--- config.mk ---
export PLATFORM = asap7
export DESIGN_NAME = price_lookup_unit
export DESIGN_NICKNAME = d
export VERILOG_FILES = /design/src/rtl/vending_pkg.sv /design/src/rtl/price_table.sv /design/src/rtl/price_lookup_unit.sv
export SDC_FILE = /design/constraint.sdc
export NUM_CORES = 1
export LEC_CHECK = 0
export BUFFER_PORTS_ARGS = -buffer_cell BUFx2_ASAP7_75t_R
export CAP_MARGIN = 5
export CORE_MARGIN = 1
export CORE_UTILIZATION = 30
export CORNER = BC
export CTS_BUF_LIST = BUFx8_ASAP7_75t_R
export DETAILED_ROUTE_END_ITERATION = 12
export GPL_TIMING_DRIVEN = 0
export HOLD_SLACK_MARGIN = 15.0
export PLACE_DENSITY_LB_ADDON = 0.25
export SLEW_MARGIN = 20
export SYNTH_ARGS = -nofsm -noshare
export SYNTH_HDL_FRONTEND = slang
export SYNTH_SLANG_ARGS = --single-unit
--- constraint.sdc ---
# times in ps, capacitances in fF
create_clock -name clk -period 660 [get_ports clk]
set_input_delay 33 -clock clk [delete_from_list [all_inputs] [get_ports clk]]
set_output_delay 33 -clock clk [all_outputs]
set_load 2 [all_outputs]
--- src/rtl/vending_pkg.sv ---
// Shared types for the vending datapath: default product/price widths,
// the lookup FSM state encoding and the "no product" index.
package vending_pkg;

  localparam int N_PRODUCTS_DEF = 10;
  localparam int PRICE_W_DEF    = 8;
  localparam int IDX_W_DEF      = $clog2(N_PRODUCTS_DEF + 1);

  typedef logic [IDX_W_DEF-1:0]   product_idx_t;
  typedef logic [PRICE_W_DEF-1:0] price_t;

  typedef enum logic [1:0] {
    IDLE   = 2'd0,
    LOOKUP = 2'd1,
    RESP   = 2'd2
  } state_e;

  localparam product_idx_t PRODUCT_NONE = '0;

endpackage

--- src/rtl/price_table.sv ---
// Per-product price register file: synchronous write, combinational read,
// cleared by reset. Products are numbered 1..N_PRODUCTS.
module price_table
  import vending_pkg::*;
#(
  parameter int N_PRODUCTS = 10,
  parameter int PRICE_W    = 8,
  parameter int IDX_W      = $clog2(N_PRODUCTS + 1)
) (
  input  logic               clk,
  input  logic               rst,
  input  logic               wr_en,
  input  logic [IDX_W-1:0]   wr_idx,
  input  logic [PRICE_W-1:0] wr_price,
  input  logic [IDX_W-1:0]   rd_idx,
  output logic [PRICE_W-1:0] rd_price,
  output logic               rd_hit
);

  logic [PRICE_W-1:0] mem_q [1:N_PRODUCTS];

  // Index 0 and anything above N_PRODUCTS match no entry, so such writes drop out.
  always_ff @(posedge clk) begin
    if (rst) begin
      for (int i = 1; i <= N_PRODUCTS; i++) mem_q[i] <= '0;
    end else if (wr_en) begin
      for (int i = 1; i <= N_PRODUCTS; i++) begin
        if (wr_idx == IDX_W'(i)) mem_q[i] <= wr_price;
      end
    end
  end

  always_comb begin
    rd_price = '0;
    rd_hit   = 1'b0;
    for (int i = 1; i <= N_PRODUCTS; i++) begin
      if (rd_idx == IDX_W'(i)) begin
        rd_price = mem_q[i];
        rd_hit   = 1'b1;
      end
    end
  end

endmodule

--- src/rtl/price_lookup_unit.sv ---
// Price lookup engine: writable price table answering one query at a time
// over a valid/ready handshake, with error flagging and shift discount.
module price_lookup_unit
  import vending_pkg::*;
#(
  parameter int N_PRODUCTS = 10,
  parameter int PRICE_W    = 8,
  parameter int IDX_W      = $clog2(N_PRODUCTS + 1)
) (
  input  logic               clk,
  input  logic               rst,
  input  logic               wr_en,
  input  logic [IDX_W-1:0]   wr_idx,
  input  logic [PRICE_W-1:0] wr_price,
  input  logic               req_valid,
  output logic               req_ready,
  input  logic [IDX_W-1:0]   req_product,
  input  logic [1:0]         req_disc,
  output logic               rsp_valid,
  input  logic               rsp_ready,
  output logic [PRICE_W-1:0] rsp_price,
  output logic               rsp_err
);

  state_e             state_q, state_d;
  logic [IDX_W-1:0]   prod_q, prod_d;
  logic [1:0]         disc_q, disc_d;
  logic [PRICE_W-1:0] price_q, price_d;
  logic               err_q, err_d;
  logic [PRICE_W-1:0] tbl_price;
  logic               tbl_hit;

  // p - (p >> sh) never underflows since p >> sh <= p.
  function automatic logic [PRICE_W-1:0] apply_disc(input logic [PRICE_W-1:0] p,
                                                    input logic [1:0]         sh);
    return (sh == 2'd0) ? p : p - (p >> sh);
  endfunction

  price_table #(
    .N_PRODUCTS (N_PRODUCTS),
    .PRICE_W    (PRICE_W),
    .IDX_W      (IDX_W)
  ) u_table (
    .clk      (clk),
    .rst      (rst),
    .wr_en    (wr_en),
    .wr_idx   (wr_idx),
    .wr_price (wr_price),
    .rd_idx   (prod_q),
    .rd_price (tbl_price),
    .rd_hit   (tbl_hit)
  );

  always_ff @(posedge clk) begin
    if (rst) begin
      state_q <= IDLE;
      prod_q  <= IDX_W'(PRODUCT_NONE);
      disc_q  <= '0;
      price_q <= '0;
      err_q   <= 1'b0;
    end else begin
      state_q <= state_d;
      prod_q  <= prod_d;
      disc_q  <= disc_d;
      price_q <= price_d;
      err_q   <= err_d;
    end
  end

  always_comb begin
    state_d = state_q;
    prod_d  = prod_q;
    disc_d  = disc_q;
    price_d = price_q;
    err_d   = err_q;
    case (state_q)
      IDLE: begin
        if (req_valid) begin
          prod_d  = req_product;
          disc_d  = req_disc;
          state_d = LOOKUP;
        end
      end
      // Table read happens here; a same-cycle write lands only after this edge.
      LOOKUP: begin
        if (!tbl_hit || tbl_price == '0) begin
          price_d = '0;
          err_d   = 1'b1;
        end else begin
          price_d = apply_disc(tbl_price, disc_q);
          err_d   = 1'b0;
        end
        state_d = RESP;
      end
      RESP: begin
        if (rsp_ready) state_d = IDLE;
      end
      default: state_d = IDLE;
    endcase
  end

  assign req_ready = (state_q == IDLE) && !rst;
  assign rsp_valid = (state_q == RESP);
  assign rsp_price = price_q;
  assign rsp_err   = err_q;

endmodule

==> metrics.yaml <==
timing:
  worst-slew-pin-transition_ps: 67.0
  skew_ps: 3.30
  grt_setup_unrepaired: "no"
  period_minus_slack_ps: 395
  final-max-slew-violation-count: 0
  setup_total_negative_slack_ps: 0
  hold_violations: 0
  final.period_utilization_pct: 59.9
  timing.slew.headroom_pct: 79.1
  hold_slack_ps: 17.8
  max_freq_ghz: 2.53
  final-setup-viol-count: 0
clock_network:
  cell_at_the_root_of_the_clock_tree: "BUFx8"
  cts-resized-gates: 0
  cts-root-to-sink-buffers: 2
  tritoncts.num_buffers: 9
  cts_tree: "built"
  cts.reportedPaths.clkPinSlew_ps: 16
  cts.sinks: 97
  htree_num_levels: 3
  worst_skew_pair.late_latency_ps: 43
route:
  per_cell_routed_wire_length_um: 2.59
  via_count: 6210
  drt-pass1-iter-count: 4
  first_iter_violations: 129
  detail_route.wirelength_mm: 2.14
  m4_length_um: 156
  detail_route.wirelength.m2_um: 939
  m3WireLength_mm: 1.02
  ant_nets: 0
  top_layer_used: "M5"
  drc_errors: 0
  drt-vias-per-instance: 7.50
setup_path:
  rrSetupSlack_ps: 265
  crit_chain: "INVx2 > BUFx3 > OR3x1 > AO21x1 > AND4x2 > AO32x2 > AOI211x1 > INVx2 > FAx1 > AO221x1 > AOI22x1 > OA21x2 > AOI211x1 > AO21x1 > OA211x2"
  worstSetupStartpointType: "flip-flop"
  critPathTopFamily: "compound AO/OA/AOI/OAI gates"
  cp.arrival_ps: 436
  worstSetupEndpointType: "flip-flop"
  cp_data_required_time_ps: 701
  crit_slowest_cell: "DFFHQNx1"
  crit_buf_inv: 3
  timing.critical_path.fanout_max: 10
  critical_path_class: "reg -> reg"
  critical_path.max_stage_delay_ps: 57
placement:
  hpwlAfterDp_mm: 1.63
  gpl.final_weighted_congestion: 0.569
  io_buffers: 25
job:
  drv_cap: 0
synth:
  syn-instance-count: 659
  synth_seq_cells: 97
  mappedNetlistNets: 683
  number_of_unique_standard_cell_types_used_by_synthesis: 46
  mean_syn_cell_area_um2: 0.123
  postSynth.asyncResetShare_pct: 0
  post_synth_design_cell_area_um2: 81.3
  yosysWarningCount: 3
  fraction_of_the_yosys_area_taken_by_sequential_cells_pct: 34.8
  yosys_most_used_dff: "DFFHQNx1"
global_route:
  remaining_global_route_overflow: 0
  vias_in_the_first_global_route: 5590
  pin_count_of_the_biggest_net_entering_global_routing: 18
  grt_usage_pct: 7.48
  grt_first_pass_wirelength_mm: 3.16
finish:
  net_count_reported_at_finish: 728
  antenna-diode-count: 0
  final_layout_size_suffix_gt1_share_pct: 33.1
  area_delta_synth_final_pct: 10.7
floorplan:
  dieHeight_um: 18.5
  die_x_um: 18.5
  coreArea_um2: 266
  floorplan.rows: 60
  boundaryPins: 34
  initial_util_pct: 30.6
  die-area_um2: 341
power_and_ir_drop:
  max-vdd-ir-drop_mv: 1.68
  leakage_nw: 60.4
  p_per_area_nw_per_um2: 5760
worst_hold_path:
  class_of_the_worst_hold_path: "in -> reg"
status:
  outcome: "completed"
[area by class of cell]
class / instances / area [um^2]
Inverter: 62 / 2.81
Sequential cell: 97 / 28.3
Clock buffer: 10 / 1.75
Fill cell: 1286 / 176
Multi-Input combinational cell: 444 / 45.4
Timing Repair Buffer: 34 / 2.48
Buffer: 56 / 4.88
Tap cell: 120 / 3.50
Clock inverter: 5 / 0.977
[cells in the mapped netlist, types with 15 or more instances]
| cell type | number | share of area, % |
|---|---|---|
| AND2x2 | 22 | 2.4 |
| AND3x1 | 20 | 2.2 |
| AO21x1 | 76 | 8.2 |
| BUFx2 | 43 | 3.9 |
| DFFHQNx1 | 97 | 35 |
| INVx1 | 59 | 3.2 |
| NAND2x1 | 28 | 3.0 |
| OA211x2 | 15 | 2.2 |
| OA21x2 | 58 | 7.3 |
| OAI21x1 | 58 | 8.3 |
| OR2x2 | 16 | 1.7 |
| OR3x1 | 71 | 7.6 |
| OR4x1 | 16 | 2.0 |
[sequential cells by signal, summed over array words and instances (netlist names)]
name / cells
disc_q: 2
prod_q: 4
rsp_err: 1
rsp_price: 8
state_q: 2
u_table.mem_q: 80
[worst min-delay path: stages]
cell     delay [ps]
BUFx2            10
BUFx2            12
OR3x1            12
AOI21x1           6
[layer usage]
metal  vias to the layer above  track usage, %
M1                        2413               -
M2                        3478            18.7
M3                         291            14.5
M4                          28            2.03
M5                           0            1.26
M6                           0               0
M7                           -               0
[stage by stage]
stage	cells	setup slack [ps]	total power (W)	util (%)	cell area [um^2]
final	828	265	0.000519	33.9	90.0
after global routing	828	248	0.000533	33.9	90.0
after CTS	828	267	0.000521	33.9	90.0
after detailed placement	804	263	0.000361	32.6	86.7
after global placement	804	263	0.000360	32.6	86.7
after floorplan	659	292	0.000342	-	81.3
[cells in the final DEF (no fill, tap or decap), types with 2 or more instances in the layout]
cell type     synthesis  routed
INVx1                59      59
AOI211x1              5       5
DFFHQNx1             97      97
NOR2x1                3       3
OAI21x1              58      58
OA22x2                2       2
OA211x2              15      15
AND3x2                2       2
AND2x2               22      22
OR4x1                16      16
AND4x1                5       5
NAND2x1              28      28
AO21x1               76      76
XNOR2x2               2       2
BUFx6f                4       4
AOI21x1               7       7
BUFx8                 0      10
BUFx12f               2       2
INVx6                 1       2
BUFx3                 6       6
OA21x2               58      58
OR2x2                16      16
AO221x1               4       4
AND3x1               20      20
CKINVDCx5p33          0       2
AOI221x1              2       2
AOI22x1               6       6
AO32x1                3       3
OR5x1                 4       4
OR3x1                71      71
BUFx2                43      77
AND5x1                4       4
INVx2                 2       2
NOR3x1                2       2
[power by group]
group,switching [W],internal [W]
Sequential,0.00000585,0.000231
Combinational,0.0000668,0.0000512
Clock,0.0000885,0.0000756
[logic make-up after synthesis]
| kind of cell | synth area share [%] |
|---|---|
| simple gates | 22.2 |
| xor+xnor | 0.807 |
| flops | 34.8 |
| compound gates | 32.6 |
| fa+ha+maj | 0.251 |
| buf+inv | 9.46 |
[final timing paths]
| check | from | endpoint | cells past startpoint |
|---|---|---|---|
| worst min register to register | rsp_price[1] | rsp_price[1] | 1 |
| worst max-delay path | prod_q[2] | rsp_price[6] | 15 |
| worst max register to register | prod_q[2] | rsp_price[6] | 15 |
| worst min-delay path | rsp_ready | state_q[1] | 4 |
[timing repair]
item / in CTS / in global routing
hold buffers: 9 / 0
setup buffers: 0 / 0
hold endpoints to repair: 8 / 0
Note: power is estimated with default switching activity, not from simulation.
